$ cat config.mk
export PLATFORM = asap7
export DESIGN_NAME = audio_sample_sink
export DESIGN_NICKNAME = d
export VERILOG_FILES = /design/src/rtl/echo_pkg.sv /design/src/rtl/sync_fifo.sv /design/src/rtl/audio_sample_sink.sv
export SDC_FILE = /design/constraint.sdc
export NUM_CORES = 1
export LEC_CHECK = 0
export ABC_AREA = 1
export BUFFER_PORTS_ARGS = -buffer_cell BUFx4_ASAP7_75t_R
export CORE_MARGIN = 3
export CORE_UTILIZATION = 40
export CORNER = BC
export DETAILED_ROUTE_END_ITERATION = 7
export SLEW_MARGIN = 20
export SYNTH_ARGS = -nofsm -noshare
export SYNTH_HDL_FRONTEND = slang
export SYNTH_SLANG_ARGS = --single-unit
export TNS_END_PERCENT = 1
$ cat constraint.sdc
# times in ps, capacitances in fF
create_clock -name clk -period 530 [get_ports clk]
set_input_delay 106 -clock clk [delete_from_list [all_inputs] [get_ports clk]]
set_output_delay 106 -clock clk [all_outputs]
set_load 10 [all_outputs]
$ cat src/rtl/echo_pkg.sv
// Constants shared by the echo-cancellation datapath and its sample sink.
// Block parameters default to these values.
package echo_pkg;

    localparam int DATA_WIDTH   = 16;
    localparam int CLK_DIV      = 12500;
    localparam int SAMPLE_COUNT = 14970;

endpackage

$ cat src/rtl/sync_fifo.sv
// Single-clock FIFO with power-of-two depth and an occupancy counter.
// The head word is read combinationally from the read pointer.
module sync_fifo #(
    parameter int WIDTH = 16,
    parameter int DEPTH = 16
) (
    input  logic                     clk,
    input  logic                     rst,
    input  logic                     push,
    input  logic [WIDTH-1:0]         wdata,
    input  logic                     pop,
    output logic [WIDTH-1:0]         rdata,
    output logic                     full,
    output logic                     empty,
    output logic [$clog2(DEPTH):0]   count
);

    localparam int AW = $clog2(DEPTH);

    logic [WIDTH-1:0] mem_q [DEPTH];
    logic [AW-1:0]    wr_ptr_q, wr_ptr_d;
    logic [AW-1:0]    rd_ptr_q, rd_ptr_d;
    logic [AW:0]      count_q, count_d;
    logic             do_push, do_pop;

    always_comb begin
        full     = (count_q == (AW+1)'(DEPTH));
        empty    = (count_q == '0);
        do_pop   = pop && !empty;
        // A pop frees the slot the write lands in when full.
        do_push  = push && (!full || do_pop);
        wr_ptr_d = do_push ? wr_ptr_q + AW'(1) : wr_ptr_q;
        rd_ptr_d = do_pop ? rd_ptr_q + AW'(1) : rd_ptr_q;
        count_d  = count_q;
        unique case ({do_push, do_pop})
            2'b10:   count_d = count_q + (AW+1)'(1);
            2'b01:   count_d = count_q - (AW+1)'(1);
            default: count_d = count_q;
        endcase
    end

    always_ff @(posedge clk or negedge rst) begin
        if (!rst) begin
            wr_ptr_q <= '0;
            rd_ptr_q <= '0;
            count_q  <= '0;
        end else begin
            wr_ptr_q <= wr_ptr_d;
            rd_ptr_q <= rd_ptr_d;
            count_q  <= count_d;
        end
    end

    always_ff @(posedge clk) begin
        if (do_push) begin
            mem_q[wr_ptr_q] <= wdata;
        end
    end

    assign rdata = mem_q[rd_ptr_q];
    assign count = count_q;

endmodule

$ cat src/rtl/audio_sample_sink.sv
// Captures echo-canceller output at the audio sample rate into a FIFO,
// tracking dropped samples and end of run.
module audio_sample_sink #(
    parameter int DATA_WIDTH   = echo_pkg::DATA_WIDTH,
    parameter int CLK_DIV      = echo_pkg::CLK_DIV,
    parameter int FIFO_DEPTH   = 16,
    parameter int SAMPLE_COUNT = echo_pkg::SAMPLE_COUNT
) (
    input  logic                              clk,
    input  logic                              rst,
    input  logic                              enable,
    input  logic [DATA_WIDTH-1:0]             sample_in,
    output logic                              sample_tick,
    output logic                              m_valid,
    output logic [DATA_WIDTH-1:0]             m_data,
    input  logic                              m_ready,
    output logic                              overflow,
    output logic                              done,
    output logic [$clog2(SAMPLE_COUNT+1)-1:0] sample_cnt
);

    localparam int DIV_W = (CLK_DIV > 1) ? $clog2(CLK_DIV) : 1;
    localparam int CNT_W = $clog2(SAMPLE_COUNT + 1);
    localparam int OCC_W = $clog2(FIFO_DEPTH) + 1;

    logic [DIV_W-1:0]      div_q, div_d;
    logic [CNT_W-1:0]      sample_cnt_q, sample_cnt_d;
    logic                  overflow_q, overflow_d;
    logic                  done_q, done_d;
    logic                  tick, pop, push;
    logic                  fifo_full, fifo_empty;
    logic [OCC_W-1:0]      fifo_count;
    logic [DATA_WIDTH-1:0] fifo_rdata;

    always_comb begin
        tick = enable && !done_q && (div_q == DIV_W'(CLK_DIV - 1));
        pop  = !fifo_empty && m_ready;
        push = tick && (!fifo_full || pop);

        div_d = '0;
        if (enable && !done_q && !tick) begin
            div_d = div_q + DIV_W'(1);
        end

        sample_cnt_d = sample_cnt_q;
        overflow_d   = overflow_q;
        done_d       = done_q;
        // Dropped samples still count toward the run length.
        if (tick) begin
            sample_cnt_d = sample_cnt_q + CNT_W'(1);
            if (!push) begin
                overflow_d = 1'b1;
            end
            if (sample_cnt_d == CNT_W'(SAMPLE_COUNT)) begin
                done_d = 1'b1;
            end
        end
    end

    always_ff @(posedge clk or negedge rst) begin
        if (!rst) begin
            div_q        <= '0;
            sample_cnt_q <= '0;
            overflow_q   <= 1'b0;
            done_q       <= 1'b0;
        end else begin
            div_q        <= div_d;
            sample_cnt_q <= sample_cnt_d;
            overflow_q   <= overflow_d;
            done_q       <= done_d;
        end
    end

    sync_fifo #(
        .WIDTH (DATA_WIDTH),
        .DEPTH (FIFO_DEPTH)
    ) u_fifo (
        .clk   (clk),
        .rst   (rst),
        .push  (push),
        .wdata (sample_in),
        .pop   (pop),
        .rdata (fifo_rdata),
        .full  (fifo_full),
        .empty (fifo_empty),
        .count (fifo_count)
    );

    // Memory is not reset, so the head is masked whenever nothing is queued.
    assign m_data      = (fifo_count != '0) ? fifo_rdata : '0;
    assign m_valid     = !fifo_empty;
    assign sample_tick = tick;
    assign overflow    = overflow_q;
    assign done        = done_q;
    assign sample_cnt  = sample_cnt_q;

endmodule

* Word level (Yosys, flattened, before mapping)
Memories as Yosys holds them, arrays and structs flattened.
Index checks and enable logic that the tools add are counted.
** Storage, ports and cells
- Register bits :: 43
- Bits in latches :: 0
- RAM bits :: 256
- ROM bits :: 0
- Bits of input ports :: 20
- Output and inout port bits :: 34
- Word-level logic and storage cells :: 43
- Memories :: 1
** Operators by class
- Add/subtract/negate cells :: 6
- Multiply operators :: 0
- Div/mod/pow operators :: 0
- Magnitude comparators :: 0
- Equality and inequality tests :: 5
- Shift-type cells :: 0
- Mux-type cells :: 5
- Bitwise operators :: 1
- Reduce and logical (&&, ||, !) cells :: 18
** Memory list
- u_fifo.mem_q :: depth 16, bits a word 16, read ports 1, clocked after Yosys merged registers in 0, write ports 1, RTL line sync_fifo.sv:20 : logic [WIDTH-1:0] mem_q [DEPTH];
** Operators by type and width (number)
- adder 14 x 1 -> 14 bit (second input constant) :: 2
- equality test 14 bit (second input constant) :: 2
- two-way mux 16 bit :: 1
- two-way mux 14 bit :: 1
- one-hot mux 5 bit (2 select lines) :: 1
- adder 4 x 1 -> 4 bit (second input constant) :: 2
- logical AND 1 bit :: 7
- adder 5 x 1 -> 5 bit (second input constant) :: 1
- equality test 5 bit (second input constant) :: 1
- logical NOT 5 bit :: 1
- nonzero test 5 bit :: 1
- subtractor 5 x 1 -> 5 bit (second input constant) :: 1
- logical NOT 1 bit :: 4
- AND reduction 2 bit :: 2
- equality test 2 x 1 -> 1 bit (second input constant) :: 1
- equality test 2 bit (second input constant) :: 1
- logical OR 1 bit :: 2
- two-way mux 1 bit :: 2
- nonzero test 2 bit :: 1
- NOT 1 bit :: 1

* Logic depth before layout (Yosys ltp)
Gate-level depths: netlist of the first run.
- Word-level depth :: 8
- Gate-level depth with buffers :: 13
- Gate-level depth less buffers :: 13

* Hierarchy
Synthesis of the first run repeated with hierarchy kept, for this count alone.
** Unflattened totals
- Cells, all modules :: 1899
- Area, all modules :: 238.412 µm²
** Modules (own cells, without submodules)
- sync_fifo :: times used 1, cells each 1663, area an instance 207.765 µm², sequential area each 79.578 µm²
- audio_sample_sink :: times used 1, cells each 236, area an instance 30.647 µm², sequential area each 11.372 µm²

* Worst setup path after synthesis of the first run
No wires, ideal clock.
- Path type :: input port to output port
- Start :: in enable
- End :: out sample_tick
- Data arrival time :: 216.1 ps
- Required time :: 424.0 ps
- Slack :: 207.9 ps
- Cell stages on the path :: 5
- Path buffers :: 0
- Cells stage by stage :: NAND2x1 -> INVx1 -> AND3x1 -> NAND2x1 -> NOR2x1
** Between the ends
- Word-level cells in the longest chain between the ends :: 2
** RTL lines
- start: declaration :: RTL line audio_sample_sink.sv:11 : input logic enable,
- logical AND 1 bit (2 in series) :: RTL line audio_sample_sink.sv:36 : tick = enable && !done_q && (div_q == DIV_W'(CLK_DIV - 1));
- end: declaration :: RTL line audio_sample_sink.sv:13 : output logic sample_tick,
No other way between the ends.

* Worst setup path after layout of the first run
- Start :: reg u_fifo.rd_ptr_q[1]
- End :: out m_data[13]
** Between the ends
- Word-level cells in the longest chain between the ends :: 2
** RTL lines
- start: declaration :: RTL line sync_fifo.sv:22 : logic [AW-1:0] rd_ptr_q, rd_ptr_d;
- start signal: assignment :: RTL line sync_fifo.sv:49 : rd_ptr_q <= rd_ptr_d;
- memory (16 x 16 bit)
- two-way mux 16 bit :: RTL line audio_sample_sink.sv:90 : assign m_data = (fifo_count != '0) ? fifo_rdata : '0;
- end: declaration :: RTL line audio_sample_sink.sv:15 : output logic [DATA_WIDTH-1:0] m_data,
No other way between the ends.

==> impl_results.html, run 1 <==
<table>
<tr><th>Metric</th><th>Value</th></tr>
<tr><th colspan="2">Setup path</th></tr>
<tr><td>Data required time of the worst path</td><td>424 ps</td></tr>
<tr><td>Max stage delay on crit path</td><td>83 ps</td></tr>
<tr><td>Cell at the slowest stage of the critical path</td><td>DFFASRHQNx1</td></tr>
<tr><td>Ordered list of cells on the worst path</td><td>NOR2x2 &gt; BUFx3 &gt; AO21x1 &gt; AO21x1 &gt; OAI21x1 &gt; AO21x1 &gt; AOI21x1 &gt; BUFx4</td></tr>
<tr><td>CP Capture Type</td><td>output pin</td></tr>
<tr><td>Arrival time of the worst setup path</td><td>363 ps</td></tr>
<tr><td>Critical path's most frequent cell</td><td>AO21x1</td></tr>
<tr><td>WS Path Type</td><td>reg2out</td></tr>
<tr><td>Setup crit start kind</td><td>register</td></tr>
<tr><td>Critical path peak fanout</td><td>31</td></tr>
<tr><th colspan="2">STA</th></tr>
<tr><td>Worst slew slack as a fraction of its limit</td><td>42.4%</td></tr>
<tr><td>Part of the cycle the worst path needs</td><td>between 80 and 90%</td></tr>
<tr><td>Setup-violating endpoint count in the final report</td><td>0</td></tr>
<tr><td>RSZ-0062 raised after global routing</td><td>false</td></tr>
<tr><td>Min setup slack post-route</td><td>60.9 ps</td></tr>
<tr><td>Slew of the pin with the lowest slew margin</td><td>roughly 180 ps</td></tr>
<tr><td>Final TNS setup</td><td>0 ps</td></tr>
<tr><td>Shortest clock period the worst path allows after layout</td><td>around 470 ps</td></tr>
<tr><td>Final setup skew</td><td>6.69 ps</td></tr>
<tr><td>Final Max Tran Viols</td><td>0</td></tr>
<tr><td>Number of failing hold endpoints at the final stage</td><td>0</td></tr>
<tr><td>FMAX</td><td>2.13 GHz</td></tr>
<tr><td>Worst-case hold slack</td><td>40.0 ps</td></tr>
<tr><th colspan="2">CTS</th></tr>
<tr><td>TritonCTS sink count</td><td>~300</td></tr>
<tr><td>Total CTS buffers</td><td>18</td></tr>
<tr><td>Clock buffer depth</td><td>3</td></tr>
<tr><td>Worst skew pair latency</td><td>69 ps</td></tr>
<tr><td>TritonCTS clock tree</td><td>done</td></tr>
<tr><td>H-tree depth reported by CTS</td><td>1</td></tr>
<tr><td>Number of post-CTS setup repair buffers</td><td>0</td></tr>
<tr><td>Clock Pin Slew Worst Setup and Hold Paths</td><td>13 ps</td></tr>
<tr><td>CTS resizes</td><td>0</td></tr>
<tr><td>Hold buffers post-CTS</td><td>0</td></tr>
<tr><td>Root Buffer</td><td>BUFx8</td></tr>
<tr><th colspan="2">Routing</th></tr>
<tr><td>Via count of the routed design</td><td>15576</td></tr>
<tr><td>Initial DRC count</td><td>272</td></tr>
<tr><td>Routed WL</td><td>between 5 and 6 mm</td></tr>
<tr><td>DRC violations left</td><td>0</td></tr>
<tr><td>DR vias/cell</td><td>7.59</td></tr>
<tr><td>Number of routed nets with antenna violations</td><td>0</td></tr>
<tr><td>Routed wire length per instance</td><td>2.64 um</td></tr>
<tr><td>Drt pass-1 iters</td><td>4</td></tr>
<tr><th colspan="2">Placement</th></tr>
<tr><td>Worst slack, placed</td><td>between 90 and 100 ps</td></tr>
<tr><td>Number of buffers inserted by port buffering</td><td>53</td></tr>
<tr><td>Placed inst area</td><td>245 um^2</td></tr>
<tr><td>Half-perimeter wire length of the detailed placement result</td><td>around 3.4 mm</td></tr>
<tr><td>Global placer's final weighted congestion</td><td>0.559</td></tr>
<tr><th colspan="2">Cells and area</th></tr>
<tr><td>Area added between synthesis and finish</td><td>4.73%</td></tr>
<tr><td>NumNets Final</td><td>1882</td></tr>
<tr><td># diodes</td><td>0</td></tr>
<tr><td>Layout Cell Area excl Fill</td><td>253 um^2</td></tr>
<tr><td>Fraction of final layout cells sized beyond drive strength 1</td><td>9.78%</td></tr>
<tr><th colspan="2">Die</th></tr>
<tr><td>Total number of placement rows</td><td>90</td></tr>
<tr><td>Floorplan die area</td><td>936 um^2</td></tr>
<tr><td>Core area</td><td>596 um^2</td></tr>
<tr><td>Horiz. Die Dim</td><td>30.6 um</td></tr>
<tr><td>Die Y-Extent</td><td>30.6 um</td></tr>
<tr><td>Effective utilization at floorplan</td><td>40.6%</td></tr>
<tr><td>I/O Pins</td><td>54</td></tr>
<tr><th colspan="2">Yosys</th></tr>
<tr><td>Flip-flop and latch count after synthesis</td><td>about 300</td></tr>
<tr><td>Count of yosys warnings during synthesis</td><td>1</td></tr>
<tr><td>Seq/Total Area, Yosys</td><td>37.6%</td></tr>
<tr><td>Cell count after synthesis</td><td>1865</td></tr>
<tr><td>Post-synth ARST share</td><td>14.4%</td></tr>
<tr><td>Most instantiated flip-flop cell in the synthesis netlist</td><td>DFFHQNx1</td></tr>
<tr><td>Post-synth design cell area</td><td>between 200 and 250 um^2</td></tr>
<tr><td>Number of library cell types mapped by synthesis</td><td>34</td></tr>
<tr><td>Syn avg cell area</td><td>0.130 um^2</td></tr>
<tr><th colspan="2">Global routing</th></tr>
<tr><td>Maximum number of pins on one net before global-route repair</td><td>65</td></tr>
<tr><td>Final global-route overflow total</td><td>0</td></tr>
<tr><td>Wire length of the first global-routing pass</td><td>8.08 mm</td></tr>
<tr><td>Number of global-route vias before repair</td><td>around 14000</td></tr>
<tr><td>Global routing usage summed across all routing layers</td><td>between 6 and 7%</td></tr>
<tr><th colspan="2">Status</th></tr>
<tr><td>Result of the run</td><td>completed</td></tr>
<tr><th colspan="2">Power and ir drop</th></tr>
<tr><td>Power per cell area</td><td>10700 nW/um^2</td></tr>
<tr><td>Reported leakage power</td><td>around 150 nW</td></tr>
<tr><td>Worst IR Drop VDD</td><td>0.00511 V</td></tr>
<tr><th colspan="2">Worst hold path</th></tr>
<tr><td>HP Class</td><td>reg2reg</td></tr>
<tr><th colspan="2">Flow run</th></tr>
<tr><td>Maximum Capacitance Violations</td><td>0</td></tr>
</table>
==> final cells by class <==
| type | instances | area (um^2) |
|---|---|---|
| fill | 2876 | 342 |
| multi-input combinational | 1187 | 129 |
| sequential | 299 | 91.0 |
| inverter | 230 | 10.1 |
| timing repair buffer | 81 | 8.15 |
| clock buffer | 28 | 7.49 |
| tap | 180 | 5.25 |
| tie | 43 | 1.88 |
| clock inverter | 4 | 0.394 |
==> cell usage in the layout, fill, tap and decap left out, types with 2 or more instances in the layout <==
master         n
NAND2x1      378
AO21x1       271
DFFHQNx1     256
INVx1        226
NAND3x1      183
OAI21x1       57
NOR2x1        55
BUFx4         53
DFFASRHQNx1   43
TIEHIx1       43
AOI21x1       41
AO221x1       39
OR3x1         34
AOI221x1      26
BUFx3         23
AND3x1        20
OA21x2        20
BUFx16f       16
AND2x2        14
XOR2x2        14
NAND2x2        8
OR4x1          6
BUFx6f         5
INVx2          4
NOR2x2         4
AOI211x1       4
NOR3x2         3
BUFx8          3
NOR3x1         2
AND4x1         2
FAx1           2
BUFx24         2
INVx3          2
BUFx12         2
BUFx2          2
BUFx4f         2
==> kinds of logic (layout without fill, tap and decap cells) <==
kind of cell    after synthesis  after routing  synth area share, %
buf+inv                     378            343                 9.11
simple gates                712            712                 31.9
fa+ha+maj                     2              2                0.169
xor+xnor                     14             14                0.928
compound gates              459            459                 20.3
flops                       299            299                 37.6
other cells                   1             43               0.0181
==> through the flow <==
stage          std cells  utilization [%]  total power, mW
2_1_floorplan       1907                -             1.78
3_3_place_gp        2020             41.2             2.02
3_5_place_dp        2020             41.2             2.01
4_1_cts             2052             42.5             2.72
5_1_grt             2052             42.5             2.78
6_report            2052             42.5             2.70
==> per-layer routing <==
layer / routed length [um] / part of all wire, % / vias up / track usage [%]
M1: - / - / 6019 / -
M4: 489 / 9.0 / 65 / 1.43
M3: 2550 / 47 / 704 / 13.3
M6: 0 / 0 / 0 / 0
M5: 91 / 1.7 / 0 / 1.03
M2: 2280 / 42 / 8788 / 17.0
M7: 0 / 0 / - / 0
==> Yosys cell counts, types with 2 or more instances <==
library cell  count  area (um^2)
BUFx4             3        0.306
AO21x1          271         23.7
NOR3x2            3        0.875
AOI221x1         26         5.31
AND2x2           15         1.31
DFFHQNx1        256         74.6
OA21x2           20         2.04
AOI211x1          4        0.700
NAND2x1         378         33.1
NOR3x1            2        0.321
XOR2x2           14         2.25
NAND2x2           8         1.17
NOR2x1           58         5.07
DFFASRHQNx1      43         16.3
BUFx4f            8        0.933
AO221x1          39         5.69
AND4x1            2        0.204
OR4x1             6        0.612
BUFx6f            6        0.875
FAx1              2        0.408
INVx2             3        0.175
BUFx3            18         1.57
OAI21x1          57         6.65
INVx1           227         9.93
OR3x1            34         2.97
AND3x1           20         1.75
BUFx2           113         8.24
NAND3x1         183         29.3
AOI21x1          41         4.78
==> worst max-delay path: cells and delay by family, from the launching register on <==
| family | cells | cell delay [ps] |
|---|---|---|
| buffers and inverters | 2 | 73 |
| AOI/OAI and AO/OA | 5 | 83 |
| and+or+nand+nor | 1 | 41 |
| DFF | 1 | 83 |
==> path summary, 6_finish.rpt <==
kind	depth (start not counted)	slack, ps	startpoint	end
min	1	40	sample_cnt[3]$_DFFE_PN0P_	sample_cnt[3]$_DFFE_PN0P_
max reg2reg	12	131	div_q[4]$_DFF_PN0_	u_fifo.mem_q[6][5]$_DFFE_PP_
min reg2reg	1	40	sample_cnt[3]$_DFFE_PN0P_	sample_cnt[3]$_DFFE_PN0P_
max	8	61	u_fifo.rd_ptr_q[1]$_DFFE_PN0P_	m_data[13]
min in group asynchronous	1	44	rst	sample_cnt[5]$_DFFE_PN0P_
max in group asynchronous	1	447	rst	u_fifo.rd_ptr_q[0]$_DFFE_PN0P_
==> power breakdown <==
part	total (mW)	internal (mW)	switching (mW)
clock	0.724	0.401	0.322
sequential	0.852	0.831	0.0205
combinational	1.13	0.421	0.706
==> state kept, by name, summed over array words and instances, names as in the netlist <==
signal / cells
u_fifo.mem_q: 256
done: 1
overflow: 1
u_fifo.count: 5
u_fifo.rd_ptr_q: 4
div_q: 14
u_fifo.wr_ptr_q: 4
sample_cnt: 14
Power figures use the tool's default switching activity.
==> run 2, diff against run 1 <==
- RECOVER_POWER: default -> 25
- REMOVE_ABC_BUFFERS: default -> 1
==> run 2 against run 1 <==
Net effect:
- core utilization fell by 0.16 points
- combinational power barely moved
- cell count barely moved
- hold slack improved by 0.48 ps
- global-route usage fell by 0.40 points
- clock-buffer cell count fell by 1
- critical endpoint is now m_data[10]
==> impl_results.html, run 2 (synthesized netlist as in run 1, its figures left out) <==
<table>
<tr><th>Metric</th><th>Value</th></tr>
<tr><th colspan="2">Status</th></tr>
<tr><td>Result of the run</td><td>completed</td></tr>
<tr><th colspan="2">Placement</th></tr>
<tr><td>Worst slack, placed</td><td>102 ps</td></tr>
<tr><td>Number of buffers inserted by port buffering</td><td>53</td></tr>
<tr><td>Count of placed standard cells including taps</td><td>2023</td></tr>
<tr><td>Placed inst area</td><td>246 um^2</td></tr>
<tr><td>Global placer's final weighted congestion</td><td>0.545</td></tr>
<tr><td>Half-perimeter wire length of the detailed placement result</td><td>3.15 mm</td></tr>
<tr><th colspan="2">Cells and area</th></tr>
<tr><td>Fill count</td><td>2872</td></tr>
<tr><td>Combined flip-flop and latch cell area</td><td>slightly above 90 um^2</td></tr>
<tr><td>Register bank with the most flops</td><td>u_fifo.mem_q</td></tr>
<tr><td>Commonest non-fill, non-tap cells in the layout</td><td>378 x NAND2x1, 271 x AO21x1, 256 x DFFHQNx1</td></tr>
<tr><td># diodes</td><td>0</td></tr>
<tr><td>Layout Cell Area excl Fill</td><td>252 um^2</td></tr>
<tr><td>Area added between synthesis and finish</td><td>4.33%</td></tr>
<tr><td>Multi-input gate area in the final layout</td><td>around 130 um^2</td></tr>
<tr><td>Largest register FFs</td><td>256</td></tr>
<tr><td>Commonest non-fill, non-tap cell in the layout</td><td>NAND2x1</td></tr>
<tr><td>Final std cells w/o fill</td><td>2054</td></tr>
<tr><td>Fraction of final layout cells sized beyond drive strength 1</td><td>9.77%</td></tr>
<tr><td>NumNets Final</td><td>between 1500 and 2000</td></tr>
<tr><th colspan="2">CTS</th></tr>
<tr><td>Clock Pin Slew Worst Setup and Hold Paths</td><td>14 ps</td></tr>
<tr><td>Worst skew pair latency</td><td>69 ps</td></tr>
<tr><td>Root Buffer</td><td>BUFx8</td></tr>
<tr><td>Total CTS buffers</td><td>18</td></tr>
<tr><td>Number of post-CTS setup repair buffers</td><td>0</td></tr>
<tr><td>CTS resizes</td><td>0</td></tr>
<tr><td>TritonCTS clock tree</td><td>done</td></tr>
<tr><td>TritonCTS sink count</td><td>299</td></tr>
<tr><td>Hold buffers post-CTS</td><td>0</td></tr>
<tr><td>H-tree depth reported by CTS</td><td>1</td></tr>
<tr><td>Clock buffer depth</td><td>3</td></tr>
<tr><th colspan="2">Setup path</th></tr>
<tr><td>Critical path peak fanout</td><td>26</td></tr>
<tr><td>Data required time of the worst path</td><td>424 ps</td></tr>
<tr><td>R2r startpoint</td><td>div_q[4]$_DFF_PN0_</td></tr>
<tr><td>Number of cell instances on the worst register-to-register path</td><td>12</td></tr>
<tr><td>End of the worst register-to-register path</td><td>u_fifo.mem_q[6][1]$_DFFE_PP_</td></tr>
<tr><td>CP Capture Type</td><td>output pin</td></tr>
<tr><td>Arrival time of the worst setup path</td><td>376 ps</td></tr>
<tr><td>Reg-to-reg slack, setup</td><td>121 ps</td></tr>
<tr><td>Setup crit start kind</td><td>register</td></tr>
<tr><td>WS Path Type</td><td>reg2out</td></tr>
<tr><th colspan="2">Power and ir drop</th></tr>
<tr><td>Overall power of the completed layout</td><td>between 2 and 3 mW</td></tr>
<tr><td>Reported leakage power</td><td>152 nW</td></tr>
<tr><td>Worst IR Drop VDD</td><td>0.00466 V</td></tr>
<tr><td>Power per cell area</td><td>10400 nW/um^2</td></tr>
<tr><th colspan="2">Routing</th></tr>
<tr><td>Drt pass-1 iters</td><td>6</td></tr>
<tr><td>Routed WL</td><td>5.09 mm</td></tr>
<tr><td>Routed wire length per instance</td><td>2.48 um</td></tr>
<tr><td>Detailed-routed wire length on M4</td><td>370 um</td></tr>
<tr><td>M2 Routed Length</td><td>2.22 mm</td></tr>
<tr><td>Initial DRC count</td><td>around 260</td></tr>
<tr><td>Routed length on M3</td><td>2.41 mm</td></tr>
<tr><td>DRC violations left</td><td>0</td></tr>
<tr><td>Number of routed nets with antenna violations</td><td>0</td></tr>
<tr><td>DR vias/cell</td><td>around 7.5</td></tr>
<tr><td>Via count of the routed design</td><td>15351</td></tr>
<tr><th colspan="2">Die</th></tr>
<tr><td>Floorplan die area</td><td>a little over 900 um^2</td></tr>
<tr><td>Total number of placement rows</td><td>90</td></tr>
<tr><td>Horiz. Die Dim</td><td>between 30 and 40 um</td></tr>
<tr><td>I/O Pins</td><td>54</td></tr>
<tr><td>Core area</td><td>596 um^2</td></tr>
<tr><td>Die Y-Extent</td><td>between 30 and 40 um</td></tr>
<tr><td>Effective utilization at floorplan</td><td>40.6%</td></tr>
<tr><th colspan="2">STA</th></tr>
<tr><td>Final Max Tran Viols</td><td>0</td></tr>
<tr><td>FMAX</td><td>between 2 and 2.5 GHz</td></tr>
<tr><td>Setup-violating endpoint count in the final report</td><td>0</td></tr>
<tr><td>Min setup slack post-route</td><td>47.6 ps</td></tr>
<tr><td>Worst slew slack as a fraction of its limit</td><td>around 29%</td></tr>
<tr><td>Final TNS setup</td><td>0 ps</td></tr>
<tr><td>Slew of the pin with the lowest slew margin</td><td>about 230 ps</td></tr>
<tr><td>RSZ-0062 raised after global routing</td><td>false</td></tr>
<tr><td>Final setup skew</td><td>6.86 ps</td></tr>
<tr><td>Part of the cycle the worst path needs</td><td>slightly above 90%</td></tr>
<tr><td>Number of failing hold endpoints at the final stage</td><td>0</td></tr>
<tr><td>Shortest clock period the worst path allows after layout</td><td>a little under 500 ps</td></tr>
<tr><th colspan="2">Worst hold path</th></tr>
<tr><td>Worst Min Path Start</td><td>sample_cnt[3]$_DFFE_PN0P_</td></tr>
<tr><td>HP Class</td><td>reg2reg</td></tr>
<tr><td>Worst Hold Path Cells</td><td>1</td></tr>
<tr><td>Hold endpoint</td><td>sample_cnt[3]$_DFFE_PN0P_</td></tr>
<tr><th colspan="2">Global routing</th></tr>
<tr><td>Wire length of the first global-routing pass</td><td>7.72 mm</td></tr>
<tr><td>Maximum number of pins on one net before global-route repair</td><td>63</td></tr>
<tr><td>Final global-route overflow total</td><td>0</td></tr>
<tr><td>Global routing usage summed across all routing layers</td><td>6.36%</td></tr>
<tr><td>Number of global-route vias before repair</td><td>13705</td></tr>
<tr><th colspan="2">Flow run</th></tr>
<tr><td>Maximum Capacitance Violations</td><td>0</td></tr>
</table>
==> run 2: power breakdown <==
| group | internal (mW) | switching, mW |
|---|---|---|
| clock | 0.359 | 0.311 |
| sequential | 0.833 | 0.0220 |
| combinational | 0.425 | 0.685 |
==> run 2: stage by stage <==
step	hold WS [ps]	util, %
6_report	40.5	42.4
5_1_grt	41.8	42.4
4_1_cts	40.6	42.5
3_5_place_dp	40.4	41.3
3_3_place_gp	39.6	41.3
2_1_floorplan	38.1	-
==> run 2: area by class of cell <==
| class | instances | share of cell area [%] |
|---|---|---|
| tap | 180 | 2.08 |
| clock inverter | 4 | 0.121 |
| inverter | 230 | 4.00 |
| sequential | 299 | 36.0 |
| clock buffer | 27 | 2.70 |
| multi-input combinational | 1187 | 51.1 |
| tie | 43 | 0.745 |
| timing repair buffer | 84 | 3.21 |
==> run 2: worst max-delay path, cell delays in order (launching register included) <==
cell         delay, ps
DFFASRHQNx1         87
NOR2x2              60
BUFx2               51
AO221x1             30
INVx1                8
AOI21x1             11
OAI21x1             12
AOI21x1              9
BUFx4               30
==> run 2: layer usage <==
layer / vias up / GRT usage [%] / part of all wire [%]
M4: 50 / 1.36 / 7.3
M6: 0 / 0 / 0
M1: 6024 / - / -
M3: 622 / 12.6 / 47
M7: - / 0 / 0
M2: 8655 / 15.9 / 44
M5: 0 / 0.818 / 1.7
==> run 2: how the worst max path moves through the flow <==
stage	cells after the start	slack [ps]	startpoint	to
detailed placement	12	102	enable	u_fifo.mem_q[6][12]$_DFFE_PP_
global route	8	31	u_fifo.rd_ptr_q[1]$_DFFE_PN0P_	m_data[2]
CTS	8	58	u_fifo.rd_ptr_q[1]$_DFFE_PN0P_	m_data[14]
floorplan	7	-248	u_fifo.rd_ptr_q[0]$_DFFE_PN0P_	m_data[14]
global placement	12	104	enable	u_fifo.mem_q[6][7]$_DFFE_PP_
finish	8	48	u_fifo.rd_ptr_q[1]$_DFFE_PN0P_	m_data[10]
==> run 3, diff against run 2 <==
- CORE_UTILIZATION: 40 -> 55
- GPL_ROUTABILITY_DRIVEN: default -> 0
- PLACE_DENSITY: default -> 0.74
==> run 3 against run 2 <==
Net effect:
- the flow now finishes with violations (max-capacitance violations, max-slew violations)
- clock power about the same
- hold slack got worse by 0.50 ps
- via count increased by 2.2%
- register-to-register slack got worse by 25 ps
- die area decreased by 22%
- core utilization increased by 16 points
- critical path type unchanged
==> impl_results.html, run 3 (synthesized netlist as in run 1, its figures left out) <==
<table>
<tr><th>Metric</th><th>Value</th></tr>
<tr><th colspan="2">STA</th></tr>
<tr><td>FMAX</td><td>slightly below 2 GHz</td></tr>
<tr><td>Slew of the pin with the lowest slew margin</td><td>383 ps</td></tr>
<tr><td>Shortest clock period the worst path allows after layout</td><td>503 ps</td></tr>
<tr><td>Final Max Tran Viols</td><td>81</td></tr>
<tr><td>RSZ-0062 raised after global routing</td><td>false</td></tr>
<tr><td>Worst slew slack as a fraction of its limit</td><td>-19.7%</td></tr>
<tr><td>Number of failing hold endpoints at the final stage</td><td>0</td></tr>
<tr><td>Final setup skew</td><td>between 5 and 6 ps</td></tr>
<tr><td>Final TNS setup</td><td>0 ps</td></tr>
<tr><td>Setup-violating endpoint count in the final report</td><td>0</td></tr>
<tr><td>Part of the cycle the worst path needs</td><td>94.9%</td></tr>
<tr><th colspan="2">CTS</th></tr>
<tr><td>Total CTS buffers</td><td>36</td></tr>
<tr><td>Clock Pin Slew Worst Setup and Hold Paths</td><td>12 ps</td></tr>
<tr><td>Number of post-CTS setup repair buffers</td><td>0</td></tr>
<tr><td>TritonCTS sink count</td><td>~300</td></tr>
<tr><td>TritonCTS clock tree</td><td>done</td></tr>
<tr><td>H-tree depth reported by CTS</td><td>2</td></tr>
<tr><td>Hold buffers post-CTS</td><td>0</td></tr>
<tr><td>Worst skew pair latency</td><td>74 ps</td></tr>
<tr><td>CTS resizes</td><td>0</td></tr>
<tr><td>Root Buffer</td><td>BUFx4</td></tr>
<tr><td>Clock buffer depth</td><td>3</td></tr>
<tr><th colspan="2">Die</th></tr>
<tr><td>Die Y-Extent</td><td>27.0 um</td></tr>
<tr><td>I/O Pins</td><td>54</td></tr>
<tr><td>Total number of placement rows</td><td>76</td></tr>
<tr><td>Effective utilization at floorplan</td><td>56.4%</td></tr>
<tr><td>Core area</td><td>429 um^2</td></tr>
<tr><td>Floorplan die area</td><td>a little over 700 um^2</td></tr>
<tr><td>Horiz. Die Dim</td><td>between 20 and 30 um</td></tr>
<tr><th colspan="2">Power and ir drop</th></tr>
<tr><td>Reported leakage power</td><td>151 nW</td></tr>
<tr><td>Overall power of the completed layout</td><td>2.63 mW</td></tr>
<tr><td>Worst IR Drop VDD</td><td>0.00471 V</td></tr>
<tr><td>Power per cell area</td><td>10400 nW/um^2</td></tr>
<tr><th colspan="2">Global routing</th></tr>
<tr><td>Final global-route overflow total</td><td>0</td></tr>
<tr><td>Global routing usage summed across all routing layers</td><td>7.84%</td></tr>
<tr><td>Number of global-route vias before repair</td><td>14236</td></tr>
<tr><td>Wire length of the first global-routing pass</td><td>7.55 mm</td></tr>
<tr><td>Maximum number of pins on one net before global-route repair</td><td>81</td></tr>
<tr><th colspan="2">Worst hold path</th></tr>
<tr><td>HP Class</td><td>reg2reg</td></tr>
<tr><th colspan="2">Setup path</th></tr>
<tr><td>Data required time of the worst path</td><td>424 ps</td></tr>
<tr><td>Combined buffer and inverter count along the critical path</td><td>2</td></tr>
<tr><td>Ordered list of cells on the worst path</td><td>NOR2x1 &gt; BUFx6f &gt; AO221x1 &gt; OAI21x1 &gt; AO21x1 &gt; AOI21x1 &gt; BUFx4</td></tr>
<tr><td>Arrival time of the worst setup path</td><td>approximately 400 ps</td></tr>
<tr><td>Setup crit start kind</td><td>register</td></tr>
<tr><td>WS Path Type</td><td>reg2out</td></tr>
<tr><td>Kind of cell with the highest combined delay on the critical path</td><td>flip-flops</td></tr>
<tr><td>CP Capture Type</td><td>output pin</td></tr>
<tr><td>Max stage delay on crit path</td><td>a little under 80 ps</td></tr>
<tr><td>Critical path peak fanout</td><td>48</td></tr>
<tr><td>Cell at the slowest stage of the critical path</td><td>DFFASRHQNx1</td></tr>
<tr><th colspan="2">Status</th></tr>
<tr><td>Result of the run</td><td>finished, violations left</td></tr>
<tr><td>Failing checks</td><td>max-capacitance violations, max-slew violations</td></tr>
<tr><th colspan="2">Routing</th></tr>
<tr><td>Detailed-routed wire length on M4</td><td>518 um</td></tr>
<tr><td>Routed wire length per instance</td><td>about 2.4 um</td></tr>
<tr><td>Number of routed nets with antenna violations</td><td>0</td></tr>
<tr><td>Routed WL</td><td>4.83 mm</td></tr>
<tr><td>Drt pass-1 iters</td><td>4</td></tr>
<tr><td>M2 Routed Length</td><td>1.87 mm</td></tr>
<tr><td>Via count of the routed design</td><td>15692</td></tr>
<tr><td>DRC violations left</td><td>0</td></tr>
<tr><td>DR vias/cell</td><td>7.66</td></tr>
<tr><td>Initial DRC count</td><td>347</td></tr>
<tr><td>Routed length on M3</td><td>2.34 mm</td></tr>
<tr><th colspan="2">Flow run</th></tr>
<tr><td>Maximum Capacitance Violations</td><td>1</td></tr>
<tr><th colspan="2">Cells and area</th></tr>
<tr><td>NumNets Final</td><td>around 1900</td></tr>
<tr><td>Largest register FFs</td><td>256</td></tr>
<tr><td>Area added between synthesis and finish</td><td>4.15%</td></tr>
<tr><td>Commonest non-fill, non-tap cells in the layout</td><td>380 x NAND2x1, 271 x AO21x1, 256 x DFFHQNx1</td></tr>
<tr><td># diodes</td><td>0</td></tr>
<tr><td>Fraction of final layout cells sized beyond drive strength 1</td><td>10.6%</td></tr>
<tr><td>Register bank with the most flops</td><td>u_fifo.mem_q</td></tr>
<tr><td>Commonest non-fill, non-tap cell in the layout</td><td>NAND2x1</td></tr>
<tr><td>Fill count</td><td>2228</td></tr>
<tr><td>Layout Cell Area excl Fill</td><td>252 um^2</td></tr>
<tr><th colspan="2">Placement</th></tr>
<tr><td>Placed inst area</td><td>245 um^2</td></tr>
<tr><td>Number of buffers inserted by port buffering</td><td>between 50 and 60</td></tr>
<tr><td>Half-perimeter wire length of the detailed placement result</td><td>2.97 mm</td></tr>
</table>
## run 3: changes by cell type in the layout (fill, tap and decap cells not counted), sizes merged
cell,delta
BUF,+25
INV,-2
## run 3: worst reg2reg max path: cells and delay by family, from the launching register on
family,cells,stage delay (ps)
buffers and inverters,3,148
AND/OR/NAND/NOR,6,108
AO/OA/AOI/OAI,1,105
flip-flops,1,57
## run 3: per-stage QoR
step           std cells  utilization (%)  hold WS, ps  setup WS [ps]
3_5_place_dp        1990             57.1         39.7            107
4_1_cts             2049             59.0         40.3           44.4
6_report            2049             58.8         40.0           27.2
2_1_floorplan       1759                -         38.1           -248
5_1_grt             2049             58.8         41.3           14.5
3_3_place_gp        1990             57.1         39.7            107
## run 3: path summary, 6_finish.rpt
kind	startpoint	endpoint	slack, ps	cells after the start
min in group asynchronous	rst	sample_cnt[4]$_DFFE_PN0P_	61	1
max reg2reg	div_q[4]$_DFF_PN0_	u_fifo.mem_q[12][3]$_DFFE_PP_	96	10
max in group asynchronous	rst	u_fifo.wr_ptr_q[1]$_DFFE_PN0P_	439	1
min reg2reg	sample_cnt[3]$_DFFE_PN0P_	sample_cnt[3]$_DFFE_PN0P_	40	1
max	u_fifo.rd_ptr_q[1]$_DFFE_PN0P_	m_data[9]	27	7
min	sample_cnt[3]$_DFFE_PN0P_	sample_cnt[3]$_DFFE_PN0P_	40	1
## run 3: layout make-up
cell class	instances	area, um^2	share of cell area [%]
well taps	152	4.43	1.76
inverters	230	10.1	4.01
tie cells	43	1.88	0.746
multi-input cells	1187	129	51.1
flip-flops and latches	299	91.0	36.1
clock inverters	2	0.146	0.0579
repair buffers	79	7.81	3.10
clock buffers	57	7.99	3.17
## run 3: layer usage
| metal | vias up | GRT usage (%) | part of all wire, % |
|---|---|---|---|
| M7 | - | 0 | 0 |
| M2 | 8652 | 18.7 | 39 |
| M5 | 0 | 1.48 | 2.0 |
| M6 | 0 | 0 | 0 |
| M4 | 90 | 1.87 | 11 |
| M1 | 6061 | - | - |
| M3 | 889 | 15.8 | 49 |
## run 3: power breakdown
group | switching, mW | internal (mW)
Clock | 0.305 | 0.366
Combinational | 0.678 | 0.423
Sequential | 0.0188 | 0.835
